$ cat config.mk
export PLATFORM = ihp-sg13g2
export DESIGN_NAME = lsu_mem_exec
export DESIGN_NICKNAME = d
export VERILOG_FILES = /design/src/rtl/lsu_mem_exec.sv
export SDC_FILE = /design/constraint.sdc
export NUM_CORES = 1
export LEC_CHECK = 0
export BUFFER_PORTS_ARGS = -buffer_cell sg13g2_buf_2
export CORE_ASPECT_RATIO = 1.5
export CORE_MARGIN = 20
export CORE_UTILIZATION = 25
export CTS_CLUSTER_SIZE = 8
export DETAILED_ROUTE_END_ITERATION = 6
export PLACE_DENSITY_LB_ADDON = 0.2
export SLEW_MARGIN = 30
export SYNTH_ARGS = -nofsm -noshare
export SYNTH_HDL_FRONTEND = slang
export SYNTH_SLANG_ARGS = --single-unit
$ cat constraint.sdc
create_clock -name clk -period 3 [get_ports clk]
set_input_delay 0.3 -clock clk [delete_from_list [all_inputs] [get_ports clk]]
set_output_delay 0.3 -clock clk [all_outputs]
set_load 0.02 [all_outputs]
$ cat src/rtl/lsu_mem_exec.sv
// Load/store execution stage: sizes and aligns one issued memory op, runs the
// data-memory handshake, and broadcasts load results on the CDB.
// state | meaning
// IDLE  | waiting for an issued op from the queue head
// MEM   | memory request outstanding, timeout timer running
// WB    | load result requesting the CDB
// ERR   | one-cycle error report (misaligned, illegal funct3, timeout)
module lsu_mem_exec #(
    parameter int TAG_WIDTH   = 6,
    parameter int MEM_TIMEOUT = 255
) (
    input  logic                 clk,
    input  logic                 rst,
    input  logic                 issue_valid,
    input  logic [31:0]          ex_address,
    input  logic [31:0]          ex_data,
    input  logic [TAG_WIDTH-1:0] rd_tag,
    input  logic                 rd_tag_valid,
    input  logic [2:0]           funct3,
    input  logic                 agu_ls,
    output logic                 ex_done,
    output logic                 mem_req,
    output logic                 mem_we,
    output logic [31:0]          mem_addr,
    output logic [31:0]          mem_wdata,
    output logic [3:0]           mem_be,
    input  logic                 mem_ready,
    input  logic [31:0]          mem_rdata,
    output logic                 cdb_req,
    input  logic                 cdb_grant,
    output logic [TAG_WIDTH-1:0] cdb_tag,
    output logic [31:0]          cdb_data,
    output logic                 lsu_err,
    output logic                 busy
);

    typedef enum logic [1:0] {S_IDLE, S_MEM, S_WB, S_ERR} state_t;

    state_t               state, state_nxt;
    logic [31:0]          addr_q, wdata_q, cdb_data_q, timer;
    logic [3:0]           be_q;
    logic [2:0]           f3_q;
    logic                 we_q, tag_valid_q;
    logic [TAG_WIDTH-1:0] tag_q;

    logic [1:0]  off;
    logic [3:0]  be_in;
    logic [31:0] wdata_in, shifted, load_fmt;
    logic        legal_in, accept, timeout;

    assign off    = ex_address[1:0];
    assign accept = (state == S_IDLE) && issue_valid;

    always_comb begin
        be_in    = 4'b1111;
        wdata_in = ex_data;
        case (funct3[1:0])
            2'b00: begin
                be_in    = 4'b0001 << off;
                wdata_in = {4{ex_data[7:0]}};
            end
            2'b01: begin
                be_in    = off[1] ? 4'b1100 : 4'b0011;
                wdata_in = {2{ex_data[15:0]}};
            end
            default: ;
        endcase
        if (!agu_ls)
            be_in = 4'b1111;

        if (agu_ls)
            legal_in = (funct3 == 3'b000) || (funct3 == 3'b001) || (funct3 == 3'b010);
        else
            legal_in = (funct3 == 3'b000) || (funct3 == 3'b001) || (funct3 == 3'b010) ||
                       (funct3 == 3'b100) || (funct3 == 3'b101);
        if ((funct3[1:0] == 2'b01) && off[0])
            legal_in = 1'b0;
        if ((funct3[1:0] == 2'b10) && (off != 2'b00))
            legal_in = 1'b0;
    end

    always_comb begin
        shifted  = mem_rdata >> {addr_q[1:0], 3'b000};
        load_fmt = mem_rdata;
        case (f3_q)
            3'b000:  load_fmt = {{24{shifted[7]}}, shifted[7:0]};
            3'b001:  load_fmt = {{16{shifted[15]}}, shifted[15:0]};
            3'b100:  load_fmt = {24'd0, shifted[7:0]};
            3'b101:  load_fmt = {16'd0, shifted[15:0]};
            default: load_fmt = mem_rdata;
        endcase
    end

    // MEM_TIMEOUT of 0 disables the timeout entirely
    assign timeout = (MEM_TIMEOUT != 0) && (timer == 32'd0) && !mem_ready;

    always_ff @(posedge clk or posedge rst) begin
        if (rst)
            state <= S_IDLE;
        else
            state <= state_nxt;
    end

    always_comb begin
        state_nxt = state;
        ex_done   = 1'b0;
        lsu_err   = 1'b0;
        case (state)
            S_IDLE: begin
                if (issue_valid)
                    state_nxt = legal_in ? S_MEM : S_ERR;
            end
            S_MEM: begin
                if (mem_ready) begin
                    if (!we_q && tag_valid_q) begin
                        state_nxt = S_WB;
                    end else begin
                        state_nxt = S_IDLE;
                        ex_done   = 1'b1;
                    end
                end else if (timeout) begin
                    state_nxt = S_ERR;
                end
            end
            S_WB: begin
                if (cdb_grant) begin
                    state_nxt = S_IDLE;
                    ex_done   = 1'b1;
                end
            end
            S_ERR: begin
                lsu_err = 1'b1;
                if (!we_q && tag_valid_q) begin
                    state_nxt = S_WB;
                end else begin
                    state_nxt = S_IDLE;
                    ex_done   = 1'b1;
                end
            end
            default: state_nxt = S_IDLE;
        endcase
    end

    always_ff @(posedge clk or posedge rst) begin
        if (rst) begin
            addr_q      <= '0;
            wdata_q     <= '0;
            be_q        <= '0;
            f3_q        <= '0;
            we_q        <= 1'b0;
            tag_q       <= '0;
            tag_valid_q <= 1'b0;
            cdb_data_q  <= '0;
            timer       <= '0;
        end else begin
            if (accept) begin
                addr_q      <= ex_address;
                wdata_q     <= wdata_in;
                be_q        <= be_in;
                f3_q        <= funct3;
                we_q        <= agu_ls;
                tag_q       <= rd_tag;
                tag_valid_q <= rd_tag_valid;
                cdb_data_q  <= '0;
                timer       <= 32'(MEM_TIMEOUT - 1);
            end else if (state == S_MEM) begin
                if (mem_ready)
                    cdb_data_q <= load_fmt;
                else if (timer != 32'd0)
                    timer <= timer - 32'd1;
            end
        end
    end

    assign mem_req   = (state == S_MEM);
    assign mem_we    = we_q;
    assign mem_addr  = {addr_q[31:2], 2'b00};
    assign mem_wdata = wdata_q;
    assign mem_be    = be_q;
    assign cdb_req   = (state == S_WB);
    assign cdb_tag   = tag_q;
    assign cdb_data  = cdb_data_q;
    assign busy      = (state != S_IDLE);

endmodule
# --- Yosys cells after proc, flatten, opt, wreduce, memory -nomap -nowiden ---
# Cells that the tools add are included.
op_classes:
  add_sub_neg: 1
  n_reduce_logical: 25
  muxes: 27
  shifts: 2
  n_eq_ne: 16
op_table:
  columns: ["op", "n"]
  rows:
  - ["2-to-1 mux 32 bit", 7]
  - ["case mux 32 bit (4 select lines)", 1]
  - ["case mux 32 bit (2 select lines)", 1]
  - ["logical NOT 32 bit", 1]
  - ["nonzero test 32 bit", 1]
  - ["right shift 32 x 5 -> 16 bit", 1]
  - ["subtractor 32 x 1 -> 32 bit (second input constant)", 1]
  - ["equality test 3 bit (second input constant)", 4]
  - ["2-to-1 mux 2 bit", 6]
  - ["nonzero test 2 bit", 5]
  - ["2-to-1 mux 4 bit", 2]
  - ["case mux 2 bit (4 select lines)", 1]
  - ["case mux 4 bit (2 select lines)", 1]
  - ["2-to-1 mux 1 bit", 7]
  - ["equality test 2 bit (second input constant)", 3]
  - ["equality test 3 x 1 -> 1 bit (second input constant)", 2]
  - ["logical NOT 3 bit", 2]
  - ["AND reduction 3 bit", 2]
  - ["logical AND 1 bit", 5]
  - ["equality test 2 x 1 -> 1 bit (second input constant)", 2]
  - ["logical NOT 2 bit", 2]
  - ["logical OR 1 bit", 4]
  - ["inequality test 2 x 1 -> 1 bit (second input constant)", 2]
  - ["<< shifter 1 x 2 -> 4 bit (first input constant)", 1]
  - ["other kinds (6)", 7]
totals:
  word_cells: 81
  register_bits: 145
  in_bits: 112

# --- Longest topological paths before layout ---
# Gate-level depths: netlist of the first run.
depth:
  word_depth: 11
  ltp_mapped: 9
  mapped_depth_nobuf: 7

# --- Least setup slack after synthesis of the first run ---
# No wires, ideal clock.
synth_timing:
  kind: "register to register"
  from: "reg timer[26]"
  to: "reg timer[5]"
  n_path_buf: 3
  arrival_ps: 1191
  path_slack_ps: 1690
  t_required_ps: 2881
  path_stages_with_launch: 10
  synth_period_minus_slack_ps: 1310
  path_cell_list: "dfrbpq_1 > nor4_2 > and4_1 > buf_4 > nand4_1 > buf_4 > a21oi_2 > buf_8 > nor3_2 > a21o_1"
synth_via:
  elab_chain_cells: 3
synth_rtl:
  columns: ["element", "line_no", "rtl"]
  rows:
  - ["from (decl)", "40", "logic [31:0] addr_q, wdata_q, cdb_data_q, timer;"]
  - ["from (signal assigned)", "165", "timer <= 32'(MEM_TIMEOUT - 1);"]
  - ["from (signal assigned)", "170", "timer <= timer - 32'd1;"]
  - ["nonzero test 32 bit", "169", "else if (timer != 32'd0)"]
  - ["nonzero test 2 bit (no line)", null, null]
  - ["AND reduction 3 bit (no line)", null, null]
# No other way between the ends.
# A chain may end at the register's enable or synchronous reset.

# --- Worst setup path in the final report of the first run ---
layout_timing:
  from: "reg timer[19]"
  to: "reg timer[7]"
# Same word-level chain as after synthesis.

==> impl_metrics.env, run 1 <==
export IMPL_status="finished with violations"
export IMPL_violations="max-fanout violations"
export IMPL_die_width_um=227.7
export IMPL_grt_pass1_wl_um=49670
export IMPL_placementRows=73
export IMPL_ys_ff_latch=145
export IMPL_wl_metal3_um=15670
export IMPL_leakage_nw=2280
export IMPL_fmax_mhz=535.9
export IMPL_post_dp_hpwl_um=27540
export IMPL_viasPerCell=6.017
export IMPL_track_usage=0.06108
export IMPL_gp_congestion=0.5679
export IMPL_drc=0
export IMPL_end_kind="flip-flop"
export IMPL_rr_startpoint="timer[19]"
export IMPL_n_antenna_cell=0
export IMPL_setup_violations_final=0
export IMPL_hold_class="input port to flip-flop"
export IMPL_grt_pass1_vias=6698
export IMPL_htree_levels=5
export IMPL_hold_depth=2
export IMPL_routed_wl_um=34030
export IMPL_start_util=0.2558
export IMPL_tap_cells=0
export IMPL_drt_first_iter_violations=244
export IMPL_rsz0062_at_grt="false"
export IMPL_power_clock_fraction=0.273
export IMPL_cts_tree="done"
export IMPL_cts_setup_buffers=0
export IMPL_clockBufferDepth=3
export IMPL_p_per_area_nw_per_um2=505.0
export IMPL_synth_avg_cell_area_um2=17.28
export IMPL_relSlewSlack=0.8595
export IMPL_clock_skew_ns=0.007342
export IMPL_cts_buffers_inserted=49
export IMPL_drv_fanout=1
export IMPL_crit_path_start_kind="flip-flop"
export IMPL_worstHoldStart="rd_tag_valid"
export IMPL_internal_power_mw=6.139
export IMPL_cp_data_required_time_ns=3.25
export IMPL_vias=6282
export IMPL_rr_endpoint="timer[7]"
export IMPL_min_to="tag_valid_q"
export IMPL_finalMaxSlewViolations=0
export IMPL_period_needed_ns=1.866
export IMPL_path_class="flip-flop to flip-flop"
export IMPL_p_seq_frac=0.457
export IMPL_r2r_slack_ns=1.13
export IMPL_ys_types=35
export IMPL_clk_pin_slew_worst_paths_ns=0.03
export IMPL_ys_seq_area_frac=0.5375
export IMPL_netlist_area_um2=13220
export IMPL_final_common_cell="buf_2"
export IMPL_cts_resized=0
export IMPL_clock_sink_count=145
export IMPL_layout_worst_path_cycle_share=0.6220
export IMPL_final_cell_mix="buf_2 (225), dfrbpq_1 (145), nand2_1 (102)"
export IMPL_core_area_um2=51660
export IMPL_pin_count=224
export IMPL_cts_root_buf="buf_8"
export IMPL_combPwrFrac=0.270
export IMPL_overflow=0
export IMPL_p_sw_frac=0.2700
export IMPL_reg2reg_depth=8
export IMPL_dieArea_um2=73240
export IMPL_synth_cells=765
export IMPL_worstMarginPinSlew_ns=0.3522
export IMPL_layout_nets=1143
export IMPL_area_delta_synth_final_pct=26.06
export IMPL_cp_max_fo=6
export IMPL_cap_violations=0
export IMPL_fp_dieH_um=321.6
export IMPL_port_buffers=221
export IMPL_finalHoldViolations=0
export IMPL_power_switching_mw=2.271
export IMPL_cp_data_arrival_time_ns=2.11
export IMPL_hold_buffers=0
export IMPL_post_route_util=0.3225
export IMPL_grt_max_degree=17
export IMPL_grt_antenna_before_repair=0
export IMPL_firstDrtPassIters=4
export IMPL_yosys_warnings=1
export IMPL_ant_nets=0
export IMPL_tns_ns=0
export IMPL_clk_latency_ns=0.37
export IMPL_drive_above_1_share=0.2787
export IMPL_routed_wl_metal4_um=604
export IMPL_wl_metal2_um=17750
export IMPL_vdd_drop_max_mv=9.102
export IMPL_wl_per_cell_um=32.59
## worst max-delay path, stage by stage, from the launching register on
cell and delay [ns]:
dfrbpq_1 0.22, nor3_2 0.22, and4_1 0.26, nand4_1 0.29, a21oi_2 0.22, buf_1 0.19, buf_1 0.18, a21oi_1 0.06
mux2_1 0.12
## area by class of cell
| cell class | instances | area, µm² |
|---|---|---|
| clock buffers | 49 | 1504 |
| flip-flops and latches | 145 | 7103 |
| tie cells | 2 | 14.52 |
| clock inverters | 15 | 81.65 |
| multi-input cells | 505 | 5220 |
| fillers | 3453 | 35000 |
| inverters | 29 | 157.9 |
| repair buffers | 299 | 2578 |
## power groups by stage
stage	clock, mW	sequential, mW	combinational [mW]
after floorplan	0	4.03	1.31
after detailed placement	0	3.87	2.32
after CTS	2.34	3.86	2.32
after global placement	0	3.86	2.32
after global routing	2.43	3.91	2.49
final	2.29	3.84	2.27
## cells in the mapped netlist
cell	n	area (µm²)
or4_1	4	58.06
and4_1	3	43.55
xnor2_1	5	72.58
nor4_2	2	43.55
a21oi_2	2	29.03
buf_8	3	70.76
buf_2	10	90.72
or2_1	7	63.50
o21ai_1	75	680.4
nand4_1	5	54.43
nor2b_2	2	25.40
nor4_1	5	54.43
a21o_1	8	101.6
nor2_2	2	21.77
mux4_1	1	38.10
tielo	1	7.258
nand2_1	102	740.3
nor2_1	27	196.0
dfrbpq_1	145	7103
nand2b_1	16	145.2
nand3b_1	2	25.40
nand2b_2	1	14.52
buf_4	6	87.09
nor2b_1	21	190.5
a221oi_1	1	14.52
nor3_2	8	130.6
and3_1	4	50.80
a21oi_1	68	616.9
buf_1	66	479.0
nand3_1	13	117.9
nor3_1	11	99.79
and2_1	15	136.1
inv_1	29	157.9
a22oi_1	37	401.4
mux2_1	58	1052
## metal layers
layer,vias up,share of wire,GRT usage
Metal5,-,0.000059,0
Metal4,2,0.018,0
Metal3,78,0.46,0.09996
Metal2,2927,0.52,0.1493
Metal1,3275,-,-
## registers in the layout (all words and copies together) (netlist names)
register     cells
addr_q          32
cdb_data        32
cdb_tag          6
f3_q             3
mem_be           4
mem_wdata       32
mem_we           1
state            2
tag_valid_q      1
timer           32
## through the flow
step	hold slack, ns	cells	setup slack (ns)	instance area [µm²]	total power, mW
final	0.1200	1044	1.134	16660	8.412
after detailed placement	0.2777	980	1.163	15070	6.188
after CTS	0.08822	1044	1.146	16660	8.516
after global routing	0.07770	1044	1.027	16660	8.837
after global placement	0.2701	980	1.180	15070	6.189
after floorplan	0.2694	766	0.01946	13220	5.337
## kinds of logic (layout without fill, tap and decap cells)
group | after synthesis | in the layout | synth area share
xor gates and xnor gates | 5 | 5 | 0.005492
DFF | 145 | 145 | 0.5375
and+or+nand+nor | 250 | 250 | 0.1674
muxes | 59 | 59 | 0.08252
other | 1 | 2 | 0.0005492
AOI/OAI and AO/OA | 191 | 191 | 0.1395
buffers and inverters | 114 | 392 | 0.06700
## worst max path at each step
stage	to	start	cells past startpoint	slack (ns)
2_1_floorplan	addr_q[0]	rst	1	0.02
3_3_place_gp	timer[7]	timer[0]	8	1.18
3_5_place_dp	timer[7]	timer[19]	8	1.16
4_1_cts	timer[7]	timer[19]	8	1.15
5_1_grt	timer[7]	timer[19]	8	1.03
6_report	timer[7]	timer[19]	8	1.13
Power figures use the tool's default switching activity.
==> run 2: changes to the inputs <==
Clock period 3 ns to 1.5 ns, I/O delays scaled along.
==> impl_metrics.env, run 2 (synthesis gave the netlist of run 1 again) <==
export IMPL_rsz0062_at_grt="false"
export IMPL_setup_violations_final=0
export IMPL_grt_pass1_wl_um=51260
export IMPL_drv_fanout=1
export IMPL_core_area_um2=51660
export IMPL_end_kind="flip-flop"
export IMPL_cts_buffers_inserted=49
export IMPL_finalHoldViolations=0
export IMPL_fmax_mhz=718.8
export IMPL_drc=0
export IMPL_viasPerCell=5.741
export IMPL_wl_per_cell_um=30.28
export IMPL_worst_slack_ns=0.1087
export IMPL_clockBufferDepth=3
export IMPL_place_area_um2=15460
export IMPL_status="finished with violations"
export IMPL_cts_tree="done"
export IMPL_clk_latency_ns=0.37
export IMPL_drive_above_1_share=0.2695
export IMPL_cts_root_buf="buf_8"
export IMPL_die_width_um=227.7
export IMPL_cap_violations=0
export IMPL_final_common_cell="buf_2"
export IMPL_crit_path_start_kind="flip-flop"
export IMPL_final_cell_mix="buf_2 (236), dfrbpq_1 (145), nand2_1 (102)"
export IMPL_start_util=0.2558
export IMPL_post_dp_hpwl_um=27980
export IMPL_nFillCells=3298
export IMPL_placementRows=73
export IMPL_ant_nets=0
export IMPL_finalMaxSlewViolations=0
export IMPL_grt_max_degree=17
export IMPL_pin_count=224
export IMPL_area_delta_synth_final_pct=37.97
export IMPL_layout_nets=1253
export IMPL_drt_first_iter_violations=303
export IMPL_worstMarginPinSlew_ns=0.2882
export IMPL_overflow=0
export IMPL_clock_sink_count=145
export IMPL_layout_worst_path_cycle_share=0.9275
export IMPL_n_antenna_cell=0
export IMPL_combPwrFrac=0.286
export IMPL_firstDrtPassIters=4
export IMPL_period_needed_ns=1.391
export IMPL_gp_congestion=0.5652
export IMPL_clk_pin_slew_worst_paths_ns=0.03
export IMPL_p_sw_frac=0.2684
export IMPL_hold_class="input port to flip-flop"
export IMPL_rr_startpoint="timer[8]"
export IMPL_violations="max-fanout violations"
export IMPL_vias=6625
export IMPL_p_seq_frac=0.447
export IMPL_clock_skew_ns=0.004004
export IMPL_relSlewSlack=0.8851
export IMPL_grt_antenna_before_repair=0
export IMPL_vdd_drop_max_mv=10.37
export IMPL_tap_cells=0
export IMPL_fp_dieH_um=321.6
export IMPL_worstSetupStartpoint="timer[8]"
export IMPL_worstHoldStart="ex_data[30]"
export IMPL_power_clock_fraction=0.267
export IMPL_p_per_area_nw_per_um2=940.0
export IMPL_routed_wl_um=34940
export IMPL_grt_pass1_vias=6982
export IMPL_tns_ns=0
export IMPL_cp_max_fo=8
export IMPL_track_usage=0.06282
export IMPL_leakage_nw=2224
export IMPL_internal_power_mw=12.54
export IMPL_power_switching_mw=4.600
export IMPL_path_class="flip-flop to flip-flop"
export IMPL_htree_levels=5
export IMPL_post_place_ws_ns=0.09211
export IMPL_cp_data_arrival_time_ns=1.65
export IMPL_cp_data_required_time_ns=1.75
export IMPL_port_buffers=221
export IMPL_dieArea_um2=73240
export IMPL_fin_area_um2=18230
run 2: per-layer routing:
layer,track usage,wire [µm]
Metal5,0,18
Metal2,0.1588,18830
Metal4,0.001015,498
Metal3,0.09794,15590
run 2: layout make-up:
cell class / count / area (µm²) / share of cell area
clock buffers: 49 / 1504 / 0.08249
clock inverters: 15 / 81.65 / 0.004478
inverters: 29 / 163.3 / 0.008955
multi-input cells: 505 / 5222 / 0.2864
flip-flops and latches: 145 / 7103 / 0.3896
tie cells: 2 / 14.52 / 0.0007960
repair buffers: 409 / 4146 / 0.2274
run 2: timing repair:
item	CTS	global route
resized for setup	0	2
setup endpoints to repair	0	6
setup buffers	0	3
hold endpoints to repair	69	5
hold buffers	67	4
run 2: path summary, 6_finish.rpt:
kind | endpoint | slack [ns] | depth (start not counted)
setup reg to reg | timer[21] | 0.11 | 6
max in group asynchronous | mem_wdata[25] | 0.58 | 5
hold reg to reg | cdb_data[9] | 0.28 | 2
setup / recovery | timer[21] | 0.11 | 6
min in group asynchronous | mem_be[0] | 0.43 | 3
hold / removal | mem_wdata[30] | 0.02 | 3
run 2: metrics by stage:
step / utilization / power (mW) / cells / hold slack (ns)
finish: 0.3530 / 17.14 / 1154 / 0.02403
global route: 0.3530 / 18.01 / 1154 / -0.000003386
CTS: 0.3512 / 17.33 / 1147 / 0.0003765
detailed placement: 0.2994 / 12.57 / 1016 / 0.2773
global placement: 0.2994 / 12.58 / 1016 / 0.2731
floorplan: - / 10.64 / 766 / 0.2532
run 2: critical path, cell delays in order (launching register included):
cell,delay [ns]
dfrbpq_1,0.18
or4_1,0.27
or4_1,0.28
nor2_2,0.19
nand3_1,0.12
a21o_1,0.13
mux2_1,0.11
run 2: power by group through the flow:
stage               registers (mW)  logic [mW]  clock network [mW]
CTS                           7.69        4.98                4.66
floorplan                     8.02        2.62                   0
global placement              7.73        4.85                   0
detailed placement            7.71        4.86                   0
finish                        7.67        4.90                4.57
global route                  7.79        5.36                4.86
